--- config.mk ---
export PLATFORM = ihp-sg13g2
export DESIGN_NAME = hazard_ctrl_flat
export DESIGN_NICKNAME = d
export VERILOG_FILES = /design/src/rtl/hazard_ctrl_pkg.sv /design/src/rtl/hazard_ctrl_if.sv /design/src/rtl/hazard_ctrl_fwd_unit.sv /design/src/rtl/hazard_ctrl.sv /design/src/flat_wrapper.sv
export SDC_FILE = /design/constraint.sdc
export NUM_CORES = 1
export LEC_CHECK = 0
export BUFFER_PORTS_ARGS = -buffer_cell sg13g2_buf_2
export CAP_MARGIN = 10
export CORE_UTILIZATION = 44
export DETAILED_ROUTE_END_ITERATION = 10
export PLACE_DENSITY = 0.83
export SLEW_MARGIN = 20
export SYNTH_ARGS = -nofsm -noshare
export SYNTH_HDL_FRONTEND = slang
export SYNTH_SLANG_ARGS = --single-unit
--- constraint.sdc ---
create_clock -name clk -period 3 [get_ports clk]
set_clock_uncertainty 0.1 [all_clocks]
set_input_delay 0 -clock clk [delete_from_list [all_inputs] [get_ports clk]]
set_output_delay 0 -clock clk [all_outputs]
set_load 0.05 [all_outputs]
--- src/rtl/hazard_ctrl_pkg.sv ---
// hazard_ctrl_pkg: shared definitions for the RV32I hazard controller.
// The forwarding encodings and the x0 constant are used by the pipeline
// datapath as well, so they live here. Everything else that imports this
// package gets the same values.
package hazard_ctrl_pkg;

  localparam logic [1:0] FWD_RF = 2'b00;  // operand from the register file
  localparam logic [1:0] FWD_M  = 2'b01;  // operand from the M-stage result
  localparam logic [1:0] FWD_W  = 2'b10;  // operand from the W-stage result
  localparam logic [4:0] X0     = 5'd0;
  localparam int         NUM_OPS = 2;     // EX operands: rs1, rs2

  // The hazard case that wins this cycle, in priority order.
  typedef enum logic [2:0] {
    HZ_RESET,
    HZ_DSTALL,
    HZ_BRANCH,
    HZ_PEND,
    HZ_LUSE,
    HZ_IFETCH,
    HZ_NONE
  } hz_case_e;

  // Stage controls. Bubble order is F,D,E,M,W and flush order is D,E,M,W.
  typedef struct packed {
    logic [4:0] bubble;
    logic [3:0] flush;
  } stage_ctl_t;

endpackage

--- src/rtl/hazard_ctrl_if.sv ---
// hazard_ctrl_if: pipeline <-> hazard controller signal bundle.
//   master: pipeline side. It drives the stage register/operand info and
//           the memory handshakes, and it receives the stage controls,
//           the redirect, the forwarding selects and the counters.
//   slave : hazard controller side.
interface hazard_ctrl_if #(parameter int CNT_W = 32);
  logic [4:0]       rs1D, rs2D;
  logic             use_rs1D, use_rs2D;
  logic [4:0]       rs1E, rs2E;
  logic [4:0]       rdE, rdM, rdW;
  logic             reg_writeE, reg_writeM, reg_writeW;
  logic             mem_readE;
  logic             br_takenE;
  logic [31:0]      br_targetE;
  logic             imem_ready;
  logic             dmem_reqM, dmem_readyM;
  logic             bubbleF, bubbleD, bubbleE, bubbleM, bubbleW;
  logic             flushD, flushE, flushM, flushW;
  logic             pc_redirect;
  logic [31:0]      pc_redirect_target;
  logic [1:0]       fwd_aE, fwd_bE;
  logic [CNT_W-1:0] stall_cnt, redir_cnt;

  modport master (
    output rs1D, rs2D, use_rs1D, use_rs2D, rs1E, rs2E, rdE, rdM, rdW,
           reg_writeE, reg_writeM, reg_writeW, mem_readE, br_takenE,
           br_targetE, imem_ready, dmem_reqM, dmem_readyM,
    input  bubbleF, bubbleD, bubbleE, bubbleM, bubbleW,
           flushD, flushE, flushM, flushW, pc_redirect, pc_redirect_target,
           fwd_aE, fwd_bE, stall_cnt, redir_cnt
  );

  modport slave (
    input  rs1D, rs2D, use_rs1D, use_rs2D, rs1E, rs2E, rdE, rdM, rdW,
           reg_writeE, reg_writeM, reg_writeW, mem_readE, br_takenE,
           br_targetE, imem_ready, dmem_reqM, dmem_readyM,
    output bubbleF, bubbleD, bubbleE, bubbleM, bubbleW,
           flushD, flushE, flushM, flushW, pc_redirect, pc_redirect_target,
           fwd_aE, fwd_bE, stall_cnt, redir_cnt
  );
endinterface

--- src/rtl/hazard_ctrl_fwd_unit.sv ---
// fwd_unit: EX operand bypass select for one source register.
//   rsE               : source register of the instruction in E
//   rdM/rdW           : destinations in M and W
//   reg_writeM/W      : write enables in M and W
//   sel               : FWD_RF / FWD_M / FWD_W. M wins because it is younger.
module fwd_unit
  import hazard_ctrl_pkg::*;
(
  input  logic [4:0] rsE,
  input  logic [4:0] rdM,
  input  logic [4:0] rdW,
  input  logic       reg_writeM,
  input  logic       reg_writeW,
  output logic [1:0] sel
);
  always_comb begin
    sel = FWD_RF;
    if (reg_writeM && rdM != X0 && rdM == rsE)      sel = FWD_M;
    else if (reg_writeW && rdW != X0 && rdW == rsE) sel = FWD_W;
  end
endmodule

--- src/rtl/hazard_ctrl.sv ---
// hazard_ctrl: pipeline hazard controller for the 5-stage RV32I core.
//   clk, rst : clock; asynchronous active-high reset
//   hif      : slave side of hazard_ctrl_if. Its inputs are the stage register
//              indices and enables, the branch result and the memory
//              handshakes. Its outputs are the bubble/flush controls, the PC
//              redirect, the EX forwarding selects and the perf counters.
// The controls are combinational so that the stage registers act on the same
// edge. A taken branch that arrives while fetch is busy is parked in
// redir_pend/redir_pc until fetch can take it.
module hazard_ctrl
  import hazard_ctrl_pkg::*;
#(
  parameter int CNT_W = 32
) (
  input  logic         clk,
  input  logic         rst,
  hazard_ctrl_if.slave hif
);
  logic             dstall, luse;
  hz_case_e         hz;
  stage_ctl_t       ctl;
  logic             redirect;
  logic             set_pend, clr_pend;
  logic             redir_pend;
  logic [31:0]      redir_pc;
  logic [CNT_W-1:0] stall_cnt, redir_cnt;

  assign dstall = hif.dmem_reqM & ~hif.dmem_readyM;
  assign luse   = hif.mem_readE & hif.reg_writeE & (hif.rdE != X0) &
                  (((hif.rdE == hif.rs1D) & hif.use_rs1D) |
                   ((hif.rdE == hif.rs2D) & hif.use_rs2D));

  always_comb begin
    if (rst)                  hz = HZ_RESET;
    else if (dstall)          hz = HZ_DSTALL;
    else if (hif.br_takenE)   hz = HZ_BRANCH;
    else if (redir_pend)      hz = HZ_PEND;
    else if (luse)            hz = HZ_LUSE;
    else if (!hif.imem_ready) hz = HZ_IFETCH;
    else                      hz = HZ_NONE;
  end

  always_comb begin
    ctl      = '0;
    redirect = 1'b0;
    set_pend = 1'b0;
    clr_pend = 1'b0;
    unique case (hz)
      HZ_RESET:  ctl.flush = 4'b1111;
      // E is frozen, so a branch in E comes back when the wait releases.
      HZ_DSTALL: begin ctl.bubble = 5'b11110; ctl.flush = 4'b0001; end
      HZ_BRANCH: begin
        ctl.flush = 4'b1100;
        if (hif.imem_ready) redirect = 1'b1;
        else begin ctl.bubble = 5'b10000; set_pend = 1'b1; end
      end
      HZ_PEND: begin
        ctl.flush = 4'b1000;
        if (hif.imem_ready) begin redirect = 1'b1; clr_pend = 1'b1; end
        else ctl.bubble = 5'b10000;
      end
      HZ_LUSE:   begin ctl.bubble = 5'b11000; ctl.flush = 4'b0100; end
      HZ_IFETCH: begin ctl.bubble = 5'b10000; ctl.flush = 4'b1000; end
      default: ;
    endcase
  end

  assign {hif.bubbleF, hif.bubbleD, hif.bubbleE, hif.bubbleM, hif.bubbleW} = ctl.bubble;
  assign {hif.flushD, hif.flushE, hif.flushM, hif.flushW} = ctl.flush;
  assign hif.pc_redirect        = redirect;
  assign hif.pc_redirect_target = (hz == HZ_BRANCH) ? hif.br_targetE : redir_pc;

  // One forwarding unit per EX operand (index 0 = rs1, 1 = rs2).
  logic [NUM_OPS-1:0][4:0] rs_e;
  logic [NUM_OPS-1:0][1:0] fwd;
  assign rs_e = {hif.rs2E, hif.rs1E};

  for (genvar i = 0; i < NUM_OPS; i++) begin : g_fwd
    fwd_unit u_fwd (
      .rsE        (rs_e[i]),
      .rdM        (hif.rdM),
      .rdW        (hif.rdW),
      .reg_writeM (hif.reg_writeM),
      .reg_writeW (hif.reg_writeW),
      .sel        (fwd[i])
    );
  end

  assign hif.fwd_aE = fwd[0];
  assign hif.fwd_bE = fwd[1];

  always_ff @(posedge clk or posedge rst) begin
    if (rst) begin
      redir_pend <= 1'b0;
      redir_pc   <= '0;
      stall_cnt  <= '0;
      redir_cnt  <= '0;
    end else begin
      if (set_pend) begin
        redir_pend <= 1'b1;
        redir_pc   <= hif.br_targetE;
      end else if (clr_pend) begin
        redir_pend <= 1'b0;
      end
      if (ctl.bubble[4]) stall_cnt <= stall_cnt + 1'b1;
      if (redirect)      redir_cnt <= redir_cnt + 1'b1;
    end
  end

  assign hif.stall_cnt = stall_cnt;
  assign hif.redir_cnt = redir_cnt;
endmodule

--- src/flat_wrapper.sv ---
// flat-port wrapper written by rule: the top's interface ports become plain ports
module hazard_ctrl_flat import hazard_ctrl_pkg::*;
#(
  parameter int CNT_W = 32
)
  (clk, rst, hif_rs1D, hif_rs2D, hif_use_rs1D, hif_use_rs2D, hif_rs1E, hif_rs2E, hif_rdE, hif_rdM, hif_rdW, hif_reg_writeE, hif_reg_writeM, hif_reg_writeW, hif_mem_readE, hif_br_takenE, hif_br_targetE, hif_imem_ready, hif_dmem_reqM, hif_dmem_readyM, hif_bubbleF, hif_bubbleD, hif_bubbleE, hif_bubbleM, hif_bubbleW, hif_flushD, hif_flushE, hif_flushM, hif_flushW, hif_pc_redirect, hif_pc_redirect_target, hif_fwd_aE, hif_fwd_bE, hif_stall_cnt, hif_redir_cnt);
  hazard_ctrl_if #(.CNT_W(CNT_W)) hif_i ();
  input  logic clk;
  input  logic rst;
  input wire logic [$bits(hif_i.rs1D)-1:0] hif_rs1D;
  input wire logic [$bits(hif_i.rs2D)-1:0] hif_rs2D;
  input wire logic [$bits(hif_i.use_rs1D)-1:0] hif_use_rs1D;
  input wire logic [$bits(hif_i.use_rs2D)-1:0] hif_use_rs2D;
  input wire logic [$bits(hif_i.rs1E)-1:0] hif_rs1E;
  input wire logic [$bits(hif_i.rs2E)-1:0] hif_rs2E;
  input wire logic [$bits(hif_i.rdE)-1:0] hif_rdE;
  input wire logic [$bits(hif_i.rdM)-1:0] hif_rdM;
  input wire logic [$bits(hif_i.rdW)-1:0] hif_rdW;
  input wire logic [$bits(hif_i.reg_writeE)-1:0] hif_reg_writeE;
  input wire logic [$bits(hif_i.reg_writeM)-1:0] hif_reg_writeM;
  input wire logic [$bits(hif_i.reg_writeW)-1:0] hif_reg_writeW;
  input wire logic [$bits(hif_i.mem_readE)-1:0] hif_mem_readE;
  input wire logic [$bits(hif_i.br_takenE)-1:0] hif_br_takenE;
  input wire logic [$bits(hif_i.br_targetE)-1:0] hif_br_targetE;
  input wire logic [$bits(hif_i.imem_ready)-1:0] hif_imem_ready;
  input wire logic [$bits(hif_i.dmem_reqM)-1:0] hif_dmem_reqM;
  input wire logic [$bits(hif_i.dmem_readyM)-1:0] hif_dmem_readyM;
  output wire logic [$bits(hif_i.bubbleF)-1:0] hif_bubbleF;
  output wire logic [$bits(hif_i.bubbleD)-1:0] hif_bubbleD;
  output wire logic [$bits(hif_i.bubbleE)-1:0] hif_bubbleE;
  output wire logic [$bits(hif_i.bubbleM)-1:0] hif_bubbleM;
  output wire logic [$bits(hif_i.bubbleW)-1:0] hif_bubbleW;
  output wire logic [$bits(hif_i.flushD)-1:0] hif_flushD;
  output wire logic [$bits(hif_i.flushE)-1:0] hif_flushE;
  output wire logic [$bits(hif_i.flushM)-1:0] hif_flushM;
  output wire logic [$bits(hif_i.flushW)-1:0] hif_flushW;
  output wire logic [$bits(hif_i.pc_redirect)-1:0] hif_pc_redirect;
  output wire logic [$bits(hif_i.pc_redirect_target)-1:0] hif_pc_redirect_target;
  output wire logic [$bits(hif_i.fwd_aE)-1:0] hif_fwd_aE;
  output wire logic [$bits(hif_i.fwd_bE)-1:0] hif_fwd_bE;
  output wire logic [$bits(hif_i.stall_cnt)-1:0] hif_stall_cnt;
  output wire logic [$bits(hif_i.redir_cnt)-1:0] hif_redir_cnt;
  assign hif_i.rs1D = hif_rs1D;
  assign hif_i.rs2D = hif_rs2D;
  assign hif_i.use_rs1D = hif_use_rs1D;
  assign hif_i.use_rs2D = hif_use_rs2D;
  assign hif_i.rs1E = hif_rs1E;
  assign hif_i.rs2E = hif_rs2E;
  assign hif_i.rdE = hif_rdE;
  assign hif_i.rdM = hif_rdM;
  assign hif_i.rdW = hif_rdW;
  assign hif_i.reg_writeE = hif_reg_writeE;
  assign hif_i.reg_writeM = hif_reg_writeM;
  assign hif_i.reg_writeW = hif_reg_writeW;
  assign hif_i.mem_readE = hif_mem_readE;
  assign hif_i.br_takenE = hif_br_takenE;
  assign hif_i.br_targetE = hif_br_targetE;
  assign hif_i.imem_ready = hif_imem_ready;
  assign hif_i.dmem_reqM = hif_dmem_reqM;
  assign hif_i.dmem_readyM = hif_dmem_readyM;
  assign hif_bubbleF = hif_i.bubbleF;
  assign hif_bubbleD = hif_i.bubbleD;
  assign hif_bubbleE = hif_i.bubbleE;
  assign hif_bubbleM = hif_i.bubbleM;
  assign hif_bubbleW = hif_i.bubbleW;
  assign hif_flushD = hif_i.flushD;
  assign hif_flushE = hif_i.flushE;
  assign hif_flushM = hif_i.flushM;
  assign hif_flushW = hif_i.flushW;
  assign hif_pc_redirect = hif_i.pc_redirect;
  assign hif_pc_redirect_target = hif_i.pc_redirect_target;
  assign hif_fwd_aE = hif_i.fwd_aE;
  assign hif_fwd_bE = hif_i.fwd_bE;
  assign hif_stall_cnt = hif_i.stall_cnt;
  assign hif_redir_cnt = hif_i.redir_cnt;
  hazard_ctrl #(.CNT_W(CNT_W)) u_core (.clk(clk), .rst(rst), .hif(hif_i));
endmodule
==> run summary, run 1 <==
Entering global routing, the biggest net connects 17 pins. For the setup slack at placement, the log shows 1.25 ns. Across all hold checks on the routed design, the worst slack comes to 0.0930 ns. The first-pass GRT wire length came out at 31.3 mm. The count of input and output buffers works out to 187.

Global routing used 8.82% of the available tracks across all layers. The detailed router placed 4,135 vias in this run. By area the synthesized netlist is led by dfrbpq_1 (53%), mux2_1 (13%), xnor2_1 (9.9%).

The run gives 0 ns as the accumulated negative setup slack. The flow ran to the end, but the final reports show violations. The clock net in this run drives a total of 97 sinks. The number of cells on the worst reg-to-reg path was 8; the half-perimeter wire length after detailed placement was 15.5 mm. The number of endpoints with negative hold slack in the final report was 0. In this run the most critical hold path is launched from hif_dmem_readyM.

The signal on the critical path passes through dlygate4sd3_1 -> buf_2 -> nor2_1 -> inv_1 -> nor2_1 -> buf_1 -> buf_1 -> mux2_1 -> buf_2. The class of the most critical hold timing path was in2reg. No sink is reached through more buffers than the 2 on the longest clock path. For this floorplan the total number of well-tap instances is 0. The net count of the finished layout is 764. The maximum fanout encountered on the critical timing path is 8. For the initial cell density of the core, the log shows 45.0%.

Sequential elements use 53.2% of the synthesized area. The endpoint identified for the worst register-to-register timing path is u_core.hif.stall_cnt[23]$_DFFE_PP0P_. The run gives 0.29 ns as the later-pin clock latency in the skew report. The clock period could shrink to 2.16 ns. For the max-fanout violation count, the log shows 1. For the combined area of all synthesized cells, the log shows 8930 µm². The tool flagged a number of max-cap violations equal to 0. TritonCTS built the clock tree. The checks that failed: max-fanout violations.

Dividing the detail-routed via count by the number of cells gives 5.92. The number of nets produced by synthesis came out at 508. Depth of the CTS H-tree: 4. For the number of inserted diodes, the log shows 0. For this run, the leading register cell type out of synthesis is dfrbpq_1. Dividing total power by cell area gives a power density of 328 nW/µm². The clock root buffer is buf_8. Dividing the detail-routed wire length by the instance count gives 29.5 µm. Most frequent cell after synthesis: dfrbpq_1.

At the end of the flow the core is filled with cells to 61.3%. Buffers inserted during clock tree synthesis total 17. The signal arrival time at the worst endpoint is 2.06 ns, and the number of synthesized register bits is 97.

After synthesis, the largest area contributor takes up 53.2% of total cell area. For the weighted congestion at the end of routability-driven global placement, the log shows 0.617. The hold path depth was 5. The die is 177 µm wide. Setup violations remaining at the end of the flow were counted as 0.

The startpoint of the most critical register-to-register path is u_core.hif.stall_cnt[5]$_DFFE_PP0P_. The number of pins exceeding their max-slew limit in the final report was 0. Headroom to the max-slew limit came out at 80.3%.

The first routing iteration left 238 violations. The worst setup path is captured at an output pin. The y dimension of the die is 177 µm, and the iteration count of the initial detailed-routing pass is 4.

On the critical path, the stage with the largest delay is an instance of nor2_1. For this run, the top clock speed supported by timing is 462 MHz. The logs give 0 for the number of antenna violations at the first check in global routing and 1 for the number of warnings reported in the yosys synthesis log.

The final critical path takes up 72.2% of the cycle. The gate count after technology mapping was 429. Once routing completed, OpenROAD measured the worst setup slack at 0.835 ns.

In this run the count of I/O pins placed on the die edge is 189. The setup path with the least slack is of type in2out. The growth of design area from synthesis to finish was 36.4%; the fraction of final layout cells with drive strength greater than 1 was 29.8%. In this run the remaining antenna-violating nets after routing total 0. The run gives 19,900 µm² as the core box area. The number of gates resized after CTS was 0.

The actual slew at the worst max-slew pin works out to 0.494 ns. Setup slack on the worst reg-to-reg path comes out at 1.28 ns. The path with the worst hold slack has its endpoint at u_core.hif.redir_cnt[2]$_DFFE_PP0P_.

STA puts the critical path data required time at 2.90 ns. The run gives 10,700 µm² as the instance area at placement. The finished cells cover 12,200 µm². The via count of the first global-routing pass is 4,375. Summed over all instances, the cell type with the most area after synthesis is dfrbpq_1.

Per-instance average area after synthesis: 20.8 µm². The delay contributed by the slowest stage of the critical path was 0.39 ns. Unique cell type count in the Yosys netlist: 31. By count the netlist is led by dfrbpq_1 (97), mux2_1 (64), xnor2_1 (61). Global routing finished with a remaining overflow of 0. In this run the static leakage power is 589 nW. The die covers 31,500 µm².

Clock transition at the registers of the reported paths: 0.03 ns. Setup repair after global routing left no endpoint under its margin. In the routed design, unresolved DRC markers number 0.

For this block, the routed nets add up to 20.6 mm of wire. In this run the core area contains 37 standard-cell rows. The kind of launch point of the worst setup path is a primary input.

The maximum vdd drop is 3.06 mV.
## critical path: cells and delay by family
family / cells / cell delay (ns)
buffers and inverters: 6 / 1.31
AND/OR/NAND/NOR: 2 / 0.53
multiplexers: 1 / 0.22
## metrics by stage
stage | total power, mW | std cells
6_report | 4.00 | 698
5_1_grt | 4.12 | 698
4_1_cts | 4.01 | 698
3_5_place_dp | 2.74 | 625
3_3_place_gp | 2.72 | 625
2_1_floorplan | 2.50 | 429
## per-layer routing
layer   wire, µm  GRT usage (%)  part of all wire, %
Metal2     11500           23.2                   56
Metal5         0              0                    0
Metal4       817          0.847                  4.0
Metal3      8230           12.5                   40
## sequential cells by signal, summed over array words and instances (netlist names)
register	cells
u_core.redir_pc	32
u_core.hif.redir_cnt	32
u_core.redir_pend	1
u_core.hif.stall_cnt	32
## how the worst max path moves through the flow
stage,from,to,slack [ns],depth (start not counted)
global route,rst,hif_pc_redirect_target[7],0.73,9
global placement,hif_rdE[4],u_core.hif.stall_cnt[19]$_DFFE_PP0P_,1.30,10
detailed placement,hif_rdE[3],u_core.hif.stall_cnt[19]$_DFFE_PP0P_,1.25,10
finish,rst,hif_pc_redirect_target[4],0.84,9
CTS,rst,hif_pc_redirect_target[4],0.90,9
floorplan,rst,u_core.hif.stall_cnt[7]$_DFFE_PP0P_,0.39,8
## placed cells by master, fill, tap and decap left out
cell type,count
and4_1,10
nand2b_1,1
a21oi_1,2
tielo,1
dfrbpq_1,97
a21o_1,1
dlygate4sd3_1,41
a22oi_1,1
nor2b_2,1
nor3_2,1
and3_1,5
buf_8,1
buf_2,187
inv_2,1
buf_1,32
nor4_1,8
buf_16,16
nor2_1,9
or4_1,4
inv_1,24
mux2_1,64
nand2_1,14
nand4_1,23
and2_1,18
xor2_1,33
o21ai_1,7
xnor2_1,61
nor3_1,6
nor2b_1,1
nor4_2,1
nand3_1,25
or2_1,1
or3_1,1
## report_power, final
| group | internal [mW] | total [mW] | switching [mW] |
|---|---|---|---|
| Combinational | 0.293 | 0.746 | 0.453 |
| Clock | 0.813 | 1.22 | 0.404 |
| Sequential | 1.95 | 2.04 | 0.0902 |
## logic make-up (layout without fill, tap and decap cells)
| family | after synthesis | in the layout | share of synthesized area [%] |
|---|---|---|---|
| simple gates | 129 | 129 | 14.6 |
| compound gates | 11 | 11 | 1.18 |
| xor+xnor | 94 | 94 | 15.3 |
| flops | 97 | 97 | 53.2 |
| buf+inv | 33 | 302 | 2.66 |
| mux | 64 | 64 | 13.0 |
| other cells | 1 | 1 | 0.0812 |
## layout make-up
| type | count | area, µm² |
|---|---|---|
| inverters | 10 | 56.2 |
| fillers | 943 | 7690 |
| clock inverters | 15 | 81.6 |
| multi-input cells | 298 | 3940 |
| clock buffers | 17 | 749 |
| repair buffers | 260 | 2600 |
| tie cells | 1 | 7.26 |
| flip-flops and latches | 97 | 4750 |
## timing repair
action                                 in CTS  in global routing
setup buffers                               0                  0
endpoints found under the hold margin      37                  0
hold buffers                               41                  0
Note: power is estimated with default switching activity, not from simulation.
==> run 2, diff against run 1 <==
==> constraint.sdc (replaced) <==
create_clock -name clk -period 2.2 [get_ports clk]
set_clock_uncertainty 0.1 [all_clocks]
set_input_delay 0 -clock clk [delete_from_list [all_inputs] [get_ports clk]]
set_output_delay 0 -clock clk [all_outputs]
set_load 0.05 [all_outputs]
==> run 2 against run 1 <==
The run still ends with max-fanout violations unresolved. Wire length down 2.0%. Worst setup slack worse by 0.33 ns. Flip-flop and latch count unchanged. Register-to-register slack worse by 0.78 ns. Critical path depth down 3. Sequential share of layout area up 0.093 points. Core utilization down 0.15 points. Critical path type is now reg2reg. Largest power group unchanged. Highest routed layer is now Metal5.
==> run summary, run 2 (same netlist as run 1, synthesis figures left out) <==
The run finished, with violations left. The checks that failed: max-fanout violations. The internal portion of the total power is 4.15 mW.

The post-CTS resize count is 0. The final cell count without fillers came out at 695. After detailed routing, the average wire length per cell comes to 29.0 µm. The fraction of final layout cells with drive strength greater than 1 was 30.4%.

The growth of design area from synthesis to finish was 36.0%; the leakage power total was 586 nW. STA puts the critical path data required time at 2.27 ns. The worst path uses 77.2% of the clock period. Of all nets on the critical path, the largest fanout is 7. The share of total power dissipated in the clock network is 30.4%.

The actual slew at the worst max-slew pin was 0.505 ns; the violation count after the first detailed-route iteration was 262. The overall global routing resource usage was 8.68%; the number of clock buffers inserted by TritonCTS was 17. The class of the most critical hold timing path is in2reg. The flow inserted 0 tap cells.

Number of buffers added to fix hold violations after cts: 38. The signal on the critical path passes through nand4_1 -> nor3_1 -> and4_1 -> nand3_1 -> nor3_1 -> xor2_1. Floorplan die area: 31,500 µm². In this run the number of H-tree levels came out at 4. The endpoint kind of the worst setup timing path was a register.

The largest registers in the layout are u_core.hif.redir_cnt x32, u_core.hif.stall_cnt x32, u_core.redir_pc x32. The run gives 0 as the count of endpoints failing setup in the final report. The library cell used most frequently in the layout, excluding fill and tap cells, is buf_2.

The run gives 0 as the number of endpoints with negative hold slack in the final report. For the final antenna-violating net count, the log shows 0. Summed over all layers, the routed wires come to 20.2 mm.

For the DRC violation count after routing, the log shows 0. The number of cells in the design after placement was 625. Largest delay contributor family on the critical path: simple AND/OR/NAND/NOR gates. Headroom to the max-slew limit came out at 79.9%. Counting I/O delays and the setup requirement, the final critical path takes 1.70 ns. The run gives 0 as the global-route congestion overflow total. TritonCTS built the clock tree. Dividing total power by cell area gives a power density of 447 nW/µm². The top cell types in the final layout, fill and taps aside, are buf_2 (188), dfrbpq_1 (97), mux2_1 (64). The accumulated negative setup slack is 0 ns, and the max-fanout violation count is 1.

The worst setup path is launched from a register. The die is 177 µm tall. For this run, the share of the core covered by cells in the final layout is 61.2%.

The relative contribution of combinational cells to total power was 18.4%; the number of inserted diodes was 0. The first detailed-routing pass took 4 iterations. The tools report the max-cap violation count as 0. The worst setup path is of the reg2reg kind. Sequential cells account for 51.2% of the total power.

Setup repair after global routing left no endpoint under its margin. The total via count in the routed design is 4,095, and the per-cell via count in the routed design is 5.89. The run gives 0 as the number of antenna violations at the first check in global routing. Entering global routing, the biggest net connects 17 pins. The later pin in the worst-skew pair is clocked with a latency of 0.30 ns. Clock-pin slew was measured on the worst setup and hold paths at 0.03 ns. The cell with the most instances on the worst path is nor3_1. The clock tree buffer depth was 2. The clock root buffer was buf_8. Post-CTS timing repair inserted 0 buffers for setup.

Summed over all nets, the half-perimeter wirelength after detailed placement is 15.6 mm. The logs give 0 for the number of pins exceeding their max-slew limit in the final report and 37 for the number of placement rows. The slowest cell on the critical path was and4_1. The via count of the first global-routing pass is 4,325. The first-pass GRT wire length came out at 31.1 mm. The clock drives 97 sinks. Data arrives at the worst endpoint at 1.77 ns.

The initial utilization of the core area, before any placement, comes to 45.0%. From left edge to right edge, the die measures 177 µm. Input and output buffers added on the ports amount to 187. IR analysis of the VDD net gives a maximum drop of 5.82 mV.

The layout net count is 761, and the number of top-level pins is 189. Static timing analysis puts the maximum clock frequency at 589 MHz. The total area inside the core boundary comes to 19,900 µm². The number of buffer and inverter instances along the worst setup path is 0. The congestion estimate from routability-driven global placement came to 0.626. Net switching is 23.5% of the power. The delay contributed by the slowest stage of the critical path was 0.29 ns; the net switching power of the design was 1.28 mW.
==> run 2: cell types whose count changed in the layout (fill, tap and decap cells not counted), sizes merged <==
cell / change
dlygate4sd3: -3
==> run 2: path summary, 6_finish.rpt <==
kind,from,endpoint,slack [ns],cells after the start
hold reg to reg,u_core.hif.stall_cnt[31]$_DFFE_PP0P_,u_core.hif.stall_cnt[31]$_DFFE_PP0P_,0.18,1
max in group asynchronous,rst,u_core.hif.redir_cnt[9]$_DFFE_PP0P_,1.17,6
setup reg to reg,u_core.hif.redir_cnt[2]$_DFFE_PP0P_,u_core.hif.redir_cnt[23]$_DFFE_PP0P_,0.50,6
min in group asynchronous,rst,u_core.hif.stall_cnt[3]$_DFFE_PP0P_,0.06,3
setup / recovery,u_core.hif.redir_cnt[2]$_DFFE_PP0P_,u_core.hif.redir_cnt[23]$_DFFE_PP0P_,0.50,6
hold / removal,rst,u_core.hif.redir_cnt[2]$_DFFE_PP0P_,0.03,4
==> run 2: cell type report <==
class                      instances  area [µm²]
timing repair buffer             257        2570
multi-input combinational        298        3940
fill                             956        7720
sequential                        97        4750
inverter                          10        58.1
clock inverter                    15        81.6
tie                                1        7.26
clock buffer                      17         749
==> run 2: per-layer routing <==
| metal | share of wire, % | vias to the layer above | wire (µm) | track usage (%) |
|---|---|---|---|---|
| Metal1 | - | 2086 | - | - |
| Metal2 | 58 | 1920 | 11600 | 23.6 |
| Metal3 | 40 | 87 | 8000 | 12.3 |
| Metal4 | 2.5 | 2 | 507 | 0.115 |
| Metal5 | 0.030 | - | 6 | 0 |
==> run 2: power groups by stage <==
stage                     clock network [mW]  logic [mW]  registers [mW]
after floorplan                            0       0.504            2.90
after global placement                     0       0.929            2.78
after detailed placement                   0       0.944            2.79
after CTS                               1.67       0.997            2.78
after global routing                    1.75        1.05            2.80
final                                   1.65        1.00            2.78
==> run 2: metrics by stage <==
stage / hold WS [ns] / instance area [µm²] / worst slack [ns] / total power, mW
after floorplan: 0.0292 / 8940 / 0.321 / 3.41
after global routing: 0.0648 / 12200 / 0.384 / 5.59
final: 0.0306 / 12200 / 0.502 / 5.43
after CTS: 0.0256 / 12200 / 0.530 / 5.44
after detailed placement: 0.100 / 10700 / 0.523 / 3.74
after global placement: 0.0972 / 10700 / 0.565 / 3.71
==> run 2: tightest hold or removal path, cell delays in order <==
cell,delay [ns]
buf_2,0.11
nor4_2,0.10
nand3_1,0.10
xnor2_1,0.07
==> run 3, diff against run 2 <==
--- a/config.mk
+++ b/config.mk
@@ -9,7 +9,7 @@
 export CAP_MARGIN = 10
 export CORE_UTILIZATION = 44
 export DETAILED_ROUTE_END_ITERATION = 10
-export PLACE_DENSITY = 0.83
+export PLACE_DENSITY = 0.86
 export SLEW_MARGIN = 20
 export SYNTH_ARGS = -nofsm -noshare
 export SYNTH_HDL_FRONTEND = slang
==> constraint.sdc (replaced) <==
create_clock -name clk -period 1.4 [get_ports clk]
set_clock_uncertainty 0.1 [all_clocks]
set_input_delay 0 -clock clk [delete_from_list [all_inputs] [get_ports clk]]
set_output_delay 0 -clock clk [all_outputs]
set_load 0.05 [all_outputs]
==> run 3 against run 2 <==
The run ends with max-fanout violations, negative setup slack unresolved. Register-to-register slack worse by 0.53 ns. Final cell count is 7.8% higher. First-iteration DRC count is 21% lower. Flip-flop and latch count stayed put. Sequential share of layout area is 2.0 points lower. Maximum frequency is 19% higher. Non-clock buffer count is 54 higher. Via count is 6.2% higher. Clock power is 58% higher. Sequential power is 56% higher. Core utilization is 3.6 points higher. Die area stayed put. Critical path type unchanged.
==> run summary, run 3 (same netlist as run 1, synthesis figures left out) <==
The number of clock buffers inserted by TritonCTS is 17. The kind of launch point of the worst setup path was a register. The well-tap cell count is 0, and the final antenna-violating net count is 0.

The final setup slack of the worst path came out at -0.0316 ns. For the number of endpoints with negative hold slack in the final report, the log shows 0. The run gives 31.9 mm as the first-pass GRT wire length. The clock transition at the registers of the reported paths works out to 0.03 ns. The logs give 558 nW for the leakage power total and 6.34 mV for the maximum vdd drop.

The signal arrival time at the worst endpoint is 1.50 ns, and the layout net count is 815. The run gives 3 as the count of endpoints failing setup in the final report. The later pin in the worst-skew pair is clocked with a latency of 0.29 ns.

The number of antenna diodes in the final layout is 0. The DRC violation count after routing is 0. Using the TritonRoute via totals, the vias-per-cell ratio works out to 5.81. The logs give 21.4 mm for the total wire length and 0 for the max-cap violation count. Once detailed placement completed, the half-perimeter wirelength came to 16.4 mm. The via count of the first global-routing pass was 4,478; the depth of the CTS H-tree was 4.

The checks that failed: max-fanout violations, negative setup slack. The largest registers in the layout are u_core.hif.redir_cnt x32, u_core.hif.stall_cnt x32, u_core.redir_pc x32. For the required time reported for the critical path endpoint, the log shows 1.46 ns. The number of pins exceeding their max-slew limit in the final report is 0. The run finished, with violations left. The routed length on Metal4 is 568 µm.

Global routing used 8.95% of the available tracks. In this run the power density over the cells is 667 nW/µm². The die covers 31,500 µm². For this block, the via count after detailed routing is 4,349. The initialized floorplan defines 37 standard-cell rows.

The actual slew at the worst max-slew pin is 0.257 ns. In the final layout, the share of cells above drive strength 1 is 35.5%. In this run the clock root is driven by a buf_8.

The count of input and output buffers was 187. For this block, the initial DRC count from the detailed router was 208. After detailed routing, the Metal3 layer carries 8.22 mm of wire. Maximum fanout encountered on the critical timing path: 4.

The run gives -0.0113 ns as the setup slack at placement. The worst max-slew margin expressed relative to the limit came out at 89.8%. The tools report the core box area as 19,900 µm². The floorplan step set the die width to 177 µm. The first detailed-routing pass ran for 5 iterations.

Leaving out fill and tap cells, the most frequent cell in the layout is buf_2. The total overflow left after global routing is 0. Setup repair after global routing could not meet its margin everywhere. Time the final worst path needs with I/O delays and setup: 1.43 ns.

TritonCTS built the clock tree. After detailed routing, the average wire length per cell comes to 28.6 µm. In the layout the commonest cells are buf_2 (196), dfrbpq_1 (81), mux2_1 (64). The y dimension of the die came out at 177 µm. Peak clock frequency supported by timing: 699 MHz. The class of the most critical hold timing path was in2async.

For this block, wires on Metal2 add up to 12.6 mm. The number of top-level pins is 189. The tools report the endpoint kind of the worst setup timing path as a register. The slack of the worst reg-to-reg path is -0.03 ns, and the clock tree buffer depth is 2.

Number of clock sinks: 97. The category of the critical setup timing path was reg2reg. The logs give 0 for the number of antenna violations at the first check in global routing and 17 for the maximum number of pins on one net before global-route repair. At the end of routability-driven placement, the weighted congestion stood at 0.592. The growth of design area from synthesis to finish came out at 44.1%. The post-route fraction of the period consumed by the critical path works out to 102%.

For this configuration, the core starts out at a cell density of 45.0%. The max-fanout violation count is 1. Final hold analysis gives a worst-case slack of 0.00634 ns.
## run 3: report_power, final
group	internal, mW	switching [mW]
Combinational	0.650	1.01
Clock	1.74	0.856
Sequential	4.18	0.154
## run 3: metrics by stage
step / cells / power [mW] / TNS [ns] / utilization, % / area (µm²)
finish: 749 / 8.59 / -0.0516 / 64.8 / 12900
detailed placement: 667 / 5.93 / -0.0179 / 56.4 / 11200
floorplan: 429 / 5.37 / -5.22 / - / 9090
CTS: 738 / 8.62 / -0.00208 / 63.7 / 12700
global route: 749 / 8.87 / -0.318 / 64.8 / 12900
global placement: 667 / 5.87 / 0 / 56.4 / 11200
## run 3: path summary, 6_finish.rpt
check | start | to | cells past startpoint
setup / recovery | u_core.hif.stall_cnt[6]$_DFFE_PP0P_ | u_core.hif.stall_cnt[28]$_DFFE_PP0P_ | 7
hold / removal | rst | u_core.redir_pend$_DFFE_PP0P_ | 3
setup reg to reg | u_core.hif.stall_cnt[6]$_DFFE_PP0P_ | u_core.hif.stall_cnt[28]$_DFFE_PP0P_ | 7
hold reg to reg | u_core.hif.redir_cnt[31]$_DFFE_PP0P_ | u_core.hif.redir_cnt[31]$_DFFE_PP0P_ | 1
max in group asynchronous | rst | u_core.hif.redir_cnt[28]$_DFFE_PP0P_ | 6
min in group clk | hif_imem_ready | u_core.hif.redir_cnt[0]$_DFFE_PP0P_ | 5
## run 3: final cells by class
| class | instances | area [µm²] |
|---|---|---|
| flip-flops and latches | 97 | 4780 |
| multi-input cells | 298 | 4020 |
| tie cells | 1 | 7.26 |
| repair buffers | 311 | 3170 |
| inverters | 10 | 68.9 |
| clock inverters | 15 | 81.6 |
| fillers | 901 | 7000 |
| clock buffers | 17 | 749 |
## run 3: timing repair
action,in CTS,in global routing
endpoints found under the setup margin,10,35
resized for setup,3,24
hold buffers,35,0
pin swaps,8,19
setup buffers,4,11
gates cloned,0,0
endpoints found under the hold margin,35,0
## run 3: critical path, cell delays in order (launching register included)
cell and delay, ns:
dfrbpq_2 0.18, and4_1 0.17, and2_1 0.10, and2_1 0.10, and4_2 0.22, buf_8 0.10, nand4_1 0.17, xnor2_1 0.16
## run 3: per-layer routing
metal   GRT usage [%]  up-vias  share of wire [%]
Metal5              0        -              0.042
Metal4          0.273        2                2.7
Metal3           12.4       98                 38
Metal2           24.6     2053                 59
Metal1              -     2196                  -
